--- src/rtl/mycpu_pkg.sv ---
// ============================================================================
// Module : mycpu_pkg
// Brief  : Shared PC-select encoding and default widths for the PC datapath.
// Rev    : 1.0  initial release
// ============================================================================
`default_nettype none

package mycpu_pkg;

  typedef enum logic [1:0] {
    PS_INC  = 2'b00,
    PS_JUMP = 2'b01,
    PS_RET  = 2'b10,
    PS_HOLD = 2'b11
  } ps_t;

  localparam int RAS_DEPTH_DEF = 4;
  localparam int ADDR_W        = 16;

endpackage : mycpu_pkg

`default_nettype wire

--- src/rtl/ras_mem.sv ---
// ============================================================================
// Module : ras_mem
// Brief  : Circular return-address stack with top pointer and entry count.
// Rev    : 1.0  initial release
// ============================================================================
`default_nettype none

module ras_mem
  import mycpu_pkg::*;
#(
  parameter int DEPTH = RAS_DEPTH_DEF,
  parameter int AW    = ADDR_W,
  parameter int SPW   = $clog2(DEPTH),
  parameter int CW    = $clog2(DEPTH) + 1
) (
  input  logic          clk,
  input  logic          rst,
  input  logic          push,
  input  logic          pop,
  input  logic          replace,
  input  logic [AW-1:0] wdata,
  output logic [AW-1:0] top,
  output logic [CW-1:0] cnt,
  output logic          full,
  output logic          empty
);

  logic [AW-1:0]  r_mem [DEPTH];
  logic [SPW-1:0] r_sp;
  logic [CW-1:0]  r_cnt;
  logic [SPW-1:0] w_sp_inc;
  logic [SPW-1:0] w_sp_dec;

  // Power-of-two depth lets the pointer wrap by plain overflow.
  assign w_sp_inc = r_sp + SPW'(1);
  assign w_sp_dec = r_sp - SPW'(1);

  assign full  = (r_cnt == CW'(DEPTH));
  assign empty = (r_cnt == '0);
  assign top   = r_mem[r_sp];
  assign cnt   = r_cnt;

  always_ff @(posedge clk or posedge rst) begin
    if (rst) begin
      r_sp  <= '0;
      r_cnt <= '0;
      for (int i = 0; i < DEPTH; i++) begin
        r_mem[i] <= '0;
      end
    end else if (push) begin
      // A full stack overwrites its oldest entry, which sits at sp+1.
      r_mem[w_sp_inc] <= wdata;
      r_sp            <= w_sp_inc;
      if (!full) begin
        r_cnt <= r_cnt + CW'(1);
      end
    end else if (pop) begin
      if (!empty) begin
        r_sp  <= w_sp_dec;
        r_cnt <= r_cnt - CW'(1);
      end
    end else if (replace) begin
      r_mem[r_sp] <= wdata;
    end
  end

endmodule : ras_mem

`default_nettype wire

--- src/rtl/pc_ctrl.sv ---
// ============================================================================
// Module : pc_ctrl
// Brief  : Next-PC select decode, return-address stack and sticky error flags.
// Rev    : 1.0  initial release
// ============================================================================
`default_nettype none

module pc_ctrl
  import mycpu_pkg::*;
#(
  parameter int RAS_DEPTH = RAS_DEPTH_DEF,
  parameter int AW        = ADDR_W
) (
  input  logic                         clk,
  input  logic                         rst,
  input  logic [AW-1:0]                pc_in,
  input  logic                         stall_in,
  input  logic                         jump_in,
  input  logic                         call_in,
  input  logic                         ret_in,
  input  logic [AW-1:0]                target_in,
  output logic [1:0]                   ps_out,
  output logic [AW-1:0]                ia_out,
  output logic [AW-1:0]                ra_out,
  output logic [$clog2(RAS_DEPTH):0]   ras_cnt_out,
  output logic                         ovf_out,
  output logic                         unf_out
);

  localparam int CW = $clog2(RAS_DEPTH) + 1;

  ps_t           w_ps;
  logic          w_push;
  logic          w_pop;
  logic          w_replace;
  logic          w_set_ovf;
  logic          w_set_unf;
  logic          w_full;
  logic          w_empty;
  logic [AW-1:0] w_top;
  logic [CW-1:0] w_cnt;
  logic [AW-1:0] w_ret_addr;
  logic          r_ovf;
  logic          r_unf;

  assign w_ret_addr = pc_in + AW'(1);

  always_comb begin
    w_ps      = PS_INC;
    w_push    = 1'b0;
    w_pop     = 1'b0;
    w_replace = 1'b0;
    w_set_ovf = 1'b0;
    w_set_unf = 1'b0;
    if (rst || stall_in) begin
      w_ps = PS_HOLD;
    end else if (call_in && ret_in) begin
      // Tail call: return to the current top and reuse its slot for the new link.
      if (!w_empty) begin
        w_ps      = PS_RET;
        w_replace = 1'b1;
      end else begin
        w_ps      = PS_JUMP;
        w_push    = 1'b1;
        w_set_unf = 1'b1;
      end
    end else if (call_in) begin
      w_ps      = PS_JUMP;
      w_push    = 1'b1;
      w_set_ovf = w_full;
    end else if (ret_in) begin
      if (!w_empty) begin
        w_ps  = PS_RET;
        w_pop = 1'b1;
      end else begin
        w_set_unf = 1'b1;
      end
    end else if (jump_in) begin
      w_ps = PS_JUMP;
    end
  end

  always_ff @(posedge clk or posedge rst) begin
    if (rst) begin
      r_ovf <= 1'b0;
      r_unf <= 1'b0;
    end else begin
      if (w_set_ovf) r_ovf <= 1'b1;
      if (w_set_unf) r_unf <= 1'b1;
    end
  end

  ras_mem #(
    .DEPTH (RAS_DEPTH),
    .AW    (AW)
  ) u_ras (
    .clk     (clk),
    .rst     (rst),
    .push    (w_push),
    .pop     (w_pop),
    .replace (w_replace),
    .wdata   (w_ret_addr),
    .top     (w_top),
    .cnt     (w_cnt),
    .full    (w_full),
    .empty   (w_empty)
  );

  assign ps_out      = w_ps;
  assign ia_out      = target_in;
  assign ra_out      = w_top;
  assign ras_cnt_out = w_cnt;
  assign ovf_out     = r_ovf;
  assign unf_out     = r_unf;

endmodule : pc_ctrl

`default_nettype wire

--- config.mk ---
export PLATFORM = asap7
export DESIGN_NAME = pc_ctrl
export DESIGN_NICKNAME = d
export VERILOG_FILES = /design/src/rtl/mycpu_pkg.sv /design/src/rtl/ras_mem.sv /design/src/rtl/pc_ctrl.sv
export SDC_FILE = /design/constraint.sdc
export NUM_CORES = 1
export LEC_CHECK = 0
export ABC_CLOCK_PERIOD_IN_PS = 460
export BUFFER_PORTS_ARGS = -buffer_cell BUFx2_ASAP7_75t_R
export CAP_MARGIN = 20
export CORE_AREA = 1 1 16.2 10.4
export CORNER = TC
export DETAILED_ROUTE_END_ITERATION = 8
export DIE_AREA = 0 0 17.2 11.4
export PLACE_DENSITY_LB_ADDON = 0.2
export SYNTH_ARGS = -nofsm -noshare
export SYNTH_HDL_FRONTEND = slang
export SYNTH_HIERARCHICAL = 1
export SYNTH_MINIMUM_KEEP_SIZE = 0
export SYNTH_SLANG_ARGS = --single-unit
--- constraint.sdc ---
# times in ps, capacitances in fF
create_clock -name clk -period 460 [get_ports clk]
set_input_delay 46 -clock clk [delete_from_list [all_inputs] [get_ports clk]]
set_output_delay 46 -clock clk [all_outputs]
set_load 3 [all_outputs]
==> impl_metrics.csv, run 1 <==
group,metric,value,unit
setup_path,worst_path_largest_cell_delay,111,ps
die,die_h,11.4,um
detailed_routing,post-route-drc-count,0,
power_and_ir_drop,irDropWorstVdd,4510,uV
setup_path,worst_ep_arrival_time,375,ps
timing,finalClockSkew,3.75,ps
logic_synthesis,yosysTopAreaCellShare,0.420,
timing,final_critical_path_setup_slack,39.0,ps
place,post-dp-hpwl,894,um
cts,worst_setup_hold_path_clk_slew,21,ps
finish,post_route_cell_area,71.4,um^2
timing,tightestPinTransition,184,ps
detailed_routing,num_vias,4654,
logic_synthesis,seq_area_frac_synth,0.420,
place,placement.io_buffers,44,
global_route,grtUsageTotal,0.0834,
worst_hold_path,hold-path-cell-count,2,
worst_hold_path,timing.hold.worst_endpoint,"ovf_out",
setup_path,reg2reg_depth,10,
logic_synthesis,syn-cell-area,64.0,um^2
cts,cts_tree,"built",
logic_synthesis,synthMostInstantiatedCell,"DFFASRHQNx1",
finish,flow.area_growth_from_synthesis,11.5,%
die,io-pin-count,77,
timing,post-route-period-util,0.915,
finish,count_of_fill_cells_added_during_filler_insertion,760,
logic_synthesis,synth_commonest_cells,"DFFASRHQNx1, INVx1, AO21x1, AND3x1, OA21x2",
detailed_routing,drt-vias-per-instance,7.24,
logic_synthesis,postSynthRegisterBits,71,
place,placement_stage_cell_area,69.3,um^2
detailed_routing,route.antenna.remaining_nets,0,
finish,finalNetCount,609,
power_and_ir_drop,total_power,1.07,mW
global_route,grt_start_max_net_pins,68,
timing,setup-tns-final,0,ps
timing,fin_worst_hold_slack,8.02,ps
cts,clk-insertion-delay-late,63,ps
power_and_ir_drop,power_density_over_the_cells,15000,mW/mm^2
cts,root_buffer,"BUFx4",
die,placement_row_count,34,
timing,setup_viol,0,
logic_synthesis,synthTopCellsByArea,"DFFASRHQNx1, AO21x1, AND3x1",
timing,timing.final.hold_violations,0,
finish,final_util,0.513,
logic_synthesis,yosysWarningCount,33,
global_route,global_route.overflow_total,0,
cts,cts_num_sinks,71,
die,die_w,17.2,um
timing,achievable-frequency,2380,MHz
setup_path,required,414,ps
detailed_routing,drtIter0Drc,104,
die,floorplan.core_area,139,um^2
place,pre_cts_worst_setup_slack,58.7,ps
timing,slew_headroom,0.426,
worst_hold_path,hold_path_class,"input pin to flip-flop",
detailed_routing,drt_first_pass_iters,3,
job,cap_violations,0,
global_route,grt_pass1_vias,4152,
die,starting_density_of_the_core,0.460,
cts,htree_num_levels,3,
global_route,grt_pass1_wl,2120,um
logic_synthesis,synth_top_flop_cell,"DFFASRHQNx1",
place,gp_congestion,0.520,
power_and_ir_drop,power.leakage,47.5,nW
setup_path,worstReg2RegStart,"u_ras/cnt[0]",
detailed_routing,routedWlPerCell,2.09,um
timing,layout_min_cycle_time,421,ps
setup_path,r2r-end,"u_ras/r_mem[4]",
logic_synthesis,synth.distinct_cells,36,
run_status,status,"completed",
setup_path,ff2ff_setup_slack,46,ps
finish,ratio_of_cells_with_drive_above_1_in_the_final_layout,0.310,
place,numPlacedInstances,625,
detailed_routing,route.m4.wl,143,um
cts,cts-root-to-sink-buffers,2,
setup_path,timing.setup.critical_path_class,"flip-flop to output port",
detailed_routing,routed_wl,1340,um
timing,final-max-slew-violation-count,0,
finish,diodes,0,
logic_synthesis,asyncSetResetFlopFracSynth,1.00,
cts,cts.repair_timing.setup_buffer_count,0,
setup_path,slowest_stage,"DFFASRHQNx1",
setup_path,crit_fanout,35,
finish,layoutNonFillerInstCount,643,
setup_path,worstSetupEndpointType,"output port",
die,die_area,196,um^2
detailed_routing,m3_wirelength_from_detailed_routing,614,um
setup_path,startpoint_type,"flip-flop",
logic_synthesis,post_synth.cell_area_avg,0.134,um^2
worst_hold_path,min_from,"call_in",
timing,rsz0062_at_grt,"false",
logic_synthesis,synth_largest_area_cell,"DFFASRHQNx1",
detailed_routing,wirelength_m2,549,um
logic_synthesis,synth_cells,478,
cts,cts_inserted_buffers,9,
setup_path,timing.critical_path.cells,"INVx3 -> OA211x2 -> AO21x1 -> BUFx2",
power breakdown:
group / switching, mW / internal [mW]
clock: 0.0634 / 0.0745
sequential: 0.0599 / 0.310
combinational: 0.279 / 0.281
total: 0.402 / 0.666
metal layers:
layer  vias to the layer above  GRT usage  share of wire
M4                          61     0.0242           0.11
M5                           2     0.0202          0.025
M7                           -          0              0
M1                        1676          -              -
M2                        2603      0.212           0.41
M3                         312      0.154           0.46
M6                           0   0.000317              0
timing repair:
item	CTS	global route
resized for setup	0	0
hold buffers	1	1
hold endpoints to repair	2	2
how the worst max path moves through the flow:
stage	startpoint	endpoint	slack [ps]	cells after the start
6_report	u_ras/r_sp[1]	ra_out[4]	39	4
5_1_grt	u_ras/r_sp[1]	ra_out[4]	25	4
4_1_cts	u_ras/r_sp[1]	ra_out[1]	40	4
3_5_place_dp	u_ras/cnt[0]	u_ras/r_mem[5]	59	10
3_3_place_gp	u_ras/cnt[0]	u_ras/r_mem[13]	65	10
2_1_floorplan	u_ras/cnt[1]	u_ras/r_mem[55]	103	11
state kept, by name, summed over array words and instances, names as in the netlist:
name         count
u_ras/cnt        3
unf_out          1
u_ras/r_mem     64
u_ras/r_sp       2
ovf_out          1
cells in the final DEF, fill, tap and decap left out, drive strengths merged:
cell	Yosys	final
OA21	34	34
AOI21	1	1
XNOR2	6	6
NAND3	1	1
AND3	44	44
OR3	20	20
XOR2	12	12
OR5	2	2
DFFASRHQN	71	71
INV	66	67
OA31	1	1
OAI21	16	16
NOR2	21	21
BUF	48	75
AND2	4	4
AO31	1	1
AND4	6	6
OR2	1	1
AO21	73	73
OA211	17	17
NAND2	27	27
TIEHI	2	71
AND5	2	2
AOI211	1	1
FA	1	1
cell type report:
type	instances	area, um^2	share of cell area
Clock buffer	15	1.85	0.0259
Clock inverter	1	0.0729	0.00102
Inverter	66	2.96	0.0415
Multi-Input combinational cell	291	29.8	0.417
Sequential cell	71	26.9	0.377
Tap cell	68	1.98	0.0278
Tie cell	71	3.11	0.0435
Timing Repair Buffer	60	4.75	0.0666
worst max-delay path: cells and delay by family (launching register included):
family,cells,cell delay (ps)
flops,1,111
compound gates,2,94
buf+inv,2,100
cells by family (layout without fill, tap and decap cells):
family                   Yosys count  after routing  share of synthesized area
other                              2             71                    0.00137
AND/OR/NAND/NOR                  128            128                      0.185
XOR/XNOR                          18             18                     0.0464
flip-flops                        71             71                      0.420
buffers and inverters            114            142                      0.114
AO/OA/AOI/OAI                    144            144                      0.230
adder cells (fa/ha/maj)            1              1                    0.00319
Note: power is estimated with default switching activity, not from simulation.
==> run 2: changes to the inputs <==
--- a/config.mk
+++ b/config.mk
@@ -6,7 +6,7 @@
 export NUM_CORES = 1
 export LEC_CHECK = 0
 export ABC_CLOCK_PERIOD_IN_PS = 460
-export BUFFER_PORTS_ARGS = -buffer_cell BUFx2_ASAP7_75t_R
+export BUFFER_PORTS_ARGS = -buffer_cell BUFx4_ASAP7_75t_R
 export CAP_MARGIN = 20
 export CORE_AREA = 1 1 16.2 10.4
 export CORNER = TC
==> run 2 against run 1 <==
Against the previous run: wire length down 0.60%; clock skew down 0.12 ps; fmax down 1.1%; sequential share of layout area down 0.37 points; combinational power up 6.3%; global-route usage about the same; sequential power down 2%; final cell count down 0.78%.
==> impl_metrics.csv, run 2 (same netlist as run 1, synthesis figures left out) <==
group,metric,value,unit
global_route,grt_start_max_net_pins,51,
cts,cts_num_sinks,71,
power_and_ir_drop,clk_pwr_share,0.127,
global_route,busiest_layer_in_global_routing,"M2",
setup_path,crit_fanout,32,
cts,cts_tree,"built",
setup_path,timing.setup.critical_path_class,"flip-flop to flip-flop",
detailed_routing,routedWlPerCell,2.09,um
finish,ratio_of_cells_with_drive_above_1_in_the_final_layout,0.304,
die,starting_density_of_the_core,0.460,
setup_path,reg2reg_depth,9,
setup_path,timing.critical_path.cells,"NAND3x1 -> INVx1 -> INVx1 -> NAND2x1 -> AND3x1 -> OR2x2 -> OA31x2 -> OR3x1 -> OA21x2",
timing,achievable-frequency,2350,MHz
power_and_ir_drop,irDropWorstVdd,6430,uV
global_route,global_route.overflow_total,0,
finish,final_cell_mix,"DFFASRHQNx1, TIEHIx1, INVx1, AO21x1, BUFx4",
timing,tightestPinTransition,262,ps
setup_path,worstSetupEndpointType,"flip-flop",
timing,final_critical_path_setup_slack,34.4,ps
setup_path,critical_path_buf_inv_count,2,
detailed_routing,drtIter0Drc,128,
power_and_ir_drop,power_density_over_the_cells,15200,mW/mm^2
cts,worst_setup_hold_path_clk_slew,23,ps
detailed_routing,post-route-drc-count,0,
setup_path,worst_path_largest_cell_delay,86,ps
place,gp_congestion,0.537,
timing,setup_viol,0,
global_route,grt_use_m3,0.159,
detailed_routing,route.antenna.remaining_nets,0,
detailed_routing,num_vias,4611,
setup_path,cpMostUsedCell,"INVx1",
global_route,grt_util_m4,0.0279,
setup_path,slowest_stage,"OA31x2",
finish,flow.area_growth_from_synthesis,12.6,%
timing,timing.final.hold_violations,0,
die,die_h,11.4,um
die,io-pin-count,77,
place,numPlacedInstances,621,
finish,finalNetCount,604,
detailed_routing,drt_first_pass_iters,4,
global_route,grt_pass1_vias,4148,
cts,cts.repair_timing.setup_buffer_count,0,
place,placement_stage_cell_area,70.1,um^2
timing,finalClockSkew,3.63,ps
power_and_ir_drop,cellInternalPower,692,uW
timing,layout_min_cycle_time,426,ps
job,cap_violations,0,
power_and_ir_drop,sw_frac_of_total,0.371,
worst_hold_path,hold_path_class,"input pin to async pin",
cts,cells_resized_by_post_cts_repair,0,
timing,rsz0062_at_grt,"false",
cts,root_buffer,"BUFx4",
power_and_ir_drop,switchingPower,408,uW
place,pre_cts_worst_setup_slack,44.2,ps
place,post-dp-hpwl,857,um
power_and_ir_drop,power.leakage,48.7,nW
finish,count_of_fill_cells_added_during_filler_insertion,723,
cts,cts-root-to-sink-buffers,2,
run_status,status,"completed",
cts,htree_num_levels,3,
die,die_w,17.2,um
setup_path,cell_depth_of_the_worst_setup_path,9,
cts,cts_inserted_buffers,9,
finish,diodes,0,
die,floorplan.core_area,139,um^2
die,placement_row_count,34,
power_and_ir_drop,seq_power_share,0.331,
finish,largest_register_ff_count,64,
finish,largest_register,"u_ras/r_mem",
finish,layoutNonFillerInstCount,638,
timing,post-route-period-util,0.925,
setup_path,startpoint_type,"flip-flop",
die,die_area,196,um^2
detailed_routing,routed_wl,1340,um
power_and_ir_drop,share_comb_of_total_power,0.542,
global_route,groute.layer.m2.usage,0.207,
finish,post_route_cell_area,72.1,um^2
global_route,grt_pass1_wl,2140,um
setup_path,worst_ep_arrival_time,472,ps
finish,multiInputGateArea,29.8,um^2
global_route,grtUsageTotal,0.0837,
timing,slew_headroom,0.181,
detailed_routing,drt-vias-per-instance,7.23,
finish,register_area,26.9,um^2
setup_path,required,507,ps
cts,clk-insertion-delay-late,63,ps
timing,final-max-slew-violation-count,0,
timing,setup-tns-final,0,ps
setup_path,cp_top_family,"simple AND/OR/NAND/NOR gates",
place,placement.io_buffers,44,
## run 2: cell type report
class / instances / area share
Inverter: 66 / 0.0410
Clock buffer: 13 / 0.0237
Tie cell: 71 / 0.0431
Multi-Input combinational cell: 291 / 0.413
Sequential cell: 71 / 0.373
Clock inverter: 3 / 0.00344
Tap cell: 68 / 0.0275
Timing Repair Buffer: 55 / 0.0754
## run 2: worst paths after layout
| check | startpoint | to | slack (ps) |
|---|---|---|---|
| min in group clk | call_in | ovf_out | 13 |
| max | u_ras/cnt[0] | u_ras/r_mem[15] | 34 |
| min | rst | unf_out | 5 |
| max reg2reg | u_ras/cnt[0] | u_ras/r_mem[15] | 34 |
| max in group asynchronous | rst | u_ras/r_mem[56] | 292 |
| min reg2reg | unf_out | unf_out | 67 |
## run 2: power groups by stage
stage                     sequential [mW]  combinational [mW]  clock [mW]
after CTS                           0.364               0.597       0.141
after global routing                0.369               0.625       0.147
final                               0.364               0.595       0.140
after global placement              0.368               0.589           0
after detailed placement            0.370               0.594           0
after floorplan                     0.362               0.489           0
## run 2: what timing repair did
action / in CTS / in global routing
endpoints found under the hold margin: 2 / 0
setup endpoints to repair: 0 / 0
hold buffers: 1 / 0
## run 2: metal layers
layer	wire, um	part of all wire	vias to the layer above
M1	-	-	1666
M2	520	0.39	2562
M3	634	0.47	324
M4	154	0.12	57
M5	25	0.019	2
M6	0	0	0
M7	0	0	-
## run 2: worst reg2reg max path, delay by kind of cell, from the launching register on
kind                   cells  stage delay (ps)
flip-flops                 1               78
buffers and inverters      2               29
AND/OR/NAND/NOR            5              195
AO/OA/AOI/OAI              2              107
## run 2: stage by stage
stage	utilization	total power, mW	hold slack [ps]
after floorplan	-	0.851	30.0
after global placement	0.503	0.958	57.9
after detailed placement	0.503	0.964	58.2
after CTS	0.518	1.10	4.13
after global routing	0.518	1.14	2.61
final	0.518	1.10	4.85
==> run 3: changes to the inputs <==
--- a/config.mk
+++ b/config.mk
@@ -8,13 +8,11 @@
 export ABC_CLOCK_PERIOD_IN_PS = 460
 export BUFFER_PORTS_ARGS = -buffer_cell BUFx4_ASAP7_75t_R
 export CAP_MARGIN = 20
-export CORE_AREA = 1 1 16.2 10.4
+export CORE_AREA = 1 1 15.9 10.2
 export CORNER = TC
 export DETAILED_ROUTE_END_ITERATION = 8
-export DIE_AREA = 0 0 17.2 11.4
+export DIE_AREA = 0 0 16.9 11.2
 export PLACE_DENSITY_LB_ADDON = 0.2
 export SYNTH_ARGS = -nofsm -noshare
 export SYNTH_HDL_FRONTEND = slang
-export SYNTH_HIERARCHICAL = 1
-export SYNTH_MINIMUM_KEEP_SIZE = 0
 export SYNTH_SLANG_ARGS = --single-unit
==> run 3 against run 2 <==
Against the previous run: worst hold slack improved by 11 ps; synthesized cell count decreased by 11%; via count shrank 11%; critical path depth decreased by 5; clock-buffer cell count decreased by 1; area after synthesis shrank 4.7%; critical endpoint is now ra_out[7]; sequential cell count is the same.
==> impl_metrics.csv, run 3 <==
group,metric,value,unit
power_and_ir_drop,share_comb_of_total_power,0.513,
global_route,grt_start_max_net_pins,60,
timing,setup_viol,0,
logic_synthesis,synth_commonest_cells,"NAND2x1, DFFASRHQNx1, OA21x2, BUFx2, INVx1",
power_and_ir_drop,power.leakage,47.7,nW
detailed_routing,route.antenna.remaining_nets,0,
finish,most_common_library_cell_in_the_layout_ignoring_fill_and_taps,"NAND2x1",
place,placement.io_buffers,44,
power_and_ir_drop,sw_frac_of_total,0.363,
cts,cts_num_sinks,71,
logic_synthesis,syn-cell-area,61.0,um^2
timing,slew_headroom,0.508,
setup_path,required,414,ps
detailed_routing,drt-vias-per-instance,7.05,
finish,largest_register_ff_count,64,
die,placement_row_count,33,
global_route,grtUsageTotal,0.0774,
finish,count_of_fill_cells_added_during_filler_insertion,656,
cts,cts-root-to-sink-buffers,2,
finish,ratio_of_cells_with_drive_above_1_in_the_final_layout,0.378,
detailed_routing,routed_wl,1160,um
setup_path,startpoint_type,"flip-flop",
detailed_routing,drtIter0Drc,88,
timing,final_critical_path_setup_slack,105,ps
die,io-pin-count,77,
die,die_h,11.2,um
timing,post-route-period-util,0.771,
finish,largest_register,"u_ras.r_mem",
timing,layout_min_cycle_time,355,ps
cts,clk-insertion-delay-late,63,ps
cts,htree_num_levels,3,
power_and_ir_drop,switchingPower,388,uW
die,die_area,189,um^2
detailed_routing,routedWlPerCell,1.98,um
setup_path,crit_fanout,52,
logic_synthesis,yosysWarningCount,1,
logic_synthesis,synthTopCellsByArea,"DFFASRHQNx1, NAND2x1, OA21x2",
global_route,global_route.overflow_total,0,
detailed_routing,drt_first_pass_iters,3,
logic_synthesis,synth_cells,424,
timing,tightestPinTransition,158,ps
worst_hold_path,hold_path_class,"input pin to async pin",
power_and_ir_drop,total_power,1.07,mW
place,placement_stage_cell_area,67.5,um^2
power_and_ir_drop,seq_power_share,0.366,
finish,finalNetCount,551,
timing,finalClockSkew,4.74,ps
finish,post_route_cell_area,69.4,um^2
setup_path,worstSetupEndpointType,"output port",
logic_synthesis,synth.distinct_cells,31,
cts,cells_resized_by_post_cts_repair,0,
finish,final_util,0.524,
power_and_ir_drop,clk_pwr_share,0.121,
timing,final-max-slew-violation-count,0,
die,starting_density_of_the_core,0.461,
finish,diodes,0,
die,floorplan.core_area,132,um^2
cts,cts_inserted_buffers,9,
power_and_ir_drop,power_density_over_the_cells,15400,mW/mm^2
logic_synthesis,post_synth.cell_area_avg,0.144,um^2
timing,timing.final.hold_violations,0,
logic_synthesis,postSynthRegisterBits,71,
finish,final_cell_mix,"NAND2x1, DFFASRHQNx1, TIEHIx1, OA21x2, BUFx4",
run_status,status,"completed",
global_route,grt_pass1_wl,1850,um
setup_path,worst_ep_arrival_time,309,ps
logic_synthesis,synthMostInstantiatedCell,"NAND2x1",
timing,rsz0062_at_grt,"false",
logic_synthesis,synth_top_flop_cell,"DFFASRHQNx1",
setup_path,timing.setup.critical_path_class,"flip-flop to output port",
power_and_ir_drop,cellInternalPower,682,uW
global_route,grt_pass1_vias,3614,
logic_synthesis,synth_largest_area_cell,"DFFASRHQNx1",
place,gp_congestion,0.545,
job,cap_violations,0,
die,die_w,16.9,um
detailed_routing,post-route-drc-count,0,
power_and_ir_drop,irDropWorstVdd,4520,uV
cts,worst_setup_hold_path_clk_slew,25,ps
detailed_routing,num_vias,4119,
cts,cts_tree,"built",
logic_synthesis,seq_area_frac_synth,0.441,
timing,setup-tns-final,0,ps
place,post-dp-hpwl,764,um
logic_synthesis,yosysTopAreaCellShare,0.441,
cts,root_buffer,"BUFx4",
place,pre_cts_worst_setup_slack,132,ps
finish,flow.area_growth_from_synthesis,13.7,%
logic_synthesis,asyncSetResetFlopFracSynth,1.00,
timing,achievable-frequency,2820,MHz
[run 3: cell types whose count changed after synthesis, moves of 16 or more]
cell,before,now
INVx1,63,27
AO21x2,20,0
AO21x1,53,24
NAND2x1,25,88
OR2x2,1,17
OR3x1,20,1
OA21x2,34,65
AND3x1,43,7
NOR2x1,21,2
[run 3: critical path, stage by stage (launching register included)]
cell	delay [ps]
DFFASRHQNx1	74
BUFx6f	42
OA211x2	53
AO21x1	25
BUFx4	29
[run 3: layout make-up]
cell class	count	area, um^2	share of cell area
multi-input combinational	282	29.1	0.420
inverter	28	1.27	0.0183
tap	66	1.92	0.0277
tie	71	3.11	0.0448
clock inverter	4	0.321	0.00462
timing repair buffer	50	5.23	0.0754
sequential	71	26.9	0.388
clock buffer	12	1.47	0.0212
[run 3: worst paths after layout]
check	start	cells past startpoint	end	slack, ps
max	u_ras.r_sp[1]	4	ra_out[7]	105
min	rst	3	u_ras.cnt[2]	16
max reg2reg	u_ras.r_sp[0]	5	u_ras.r_mem[51]	122
min reg2reg	ovf_out	1	ovf_out	55
max in group asynchronous	rst	4	u_ras.r_mem[20]	349
min in group clk	ret_in	3	ovf_out	21
[run 3: what timing repair did]
action	CTS	global route
setup buffers	0	0
endpoints found under the hold margin	1	0
endpoints found under the setup margin	0	0
hold buffers	1	0
[run 3: kinds of logic (layout without fill, tap and decap cells)]
logic type      count (synthesis)  in the layout  synth area share
compound gates                130            130             0.225
buf+inv                        70             94            0.0810
flops                          71             71             0.441
simple gates                  134            134             0.204
other cells                     1             71          0.000717
xor+xnor                       18             18            0.0480
[run 3: power groups by stage]
stage	logic (mW)	registers [mW]	clock network, mW
floorplan	0.458	0.383	0
global placement	0.545	0.397	0
detailed placement	0.548	0.397	0
CTS	0.550	0.392	0.131
global route	0.575	0.397	0.137
finish	0.549	0.392	0.130
[run 3: through the flow]
step                      hold WS (ps)  instances
final                             15.5        584
after global routing              13.8        584
after CTS                         14.4        584
after detailed placement          55.3        567
after global placement            55.2        567
after floorplan                   53.7        494
[run 3: routing by layer]
metal / wire [um] / GRT usage
M7: 0 / 0
M6: 1 / 0.00134
M3: 514 / 0.137
M2: 509 / 0.200
M4: 100 / 0.0256
M5: 31 / 0.0182
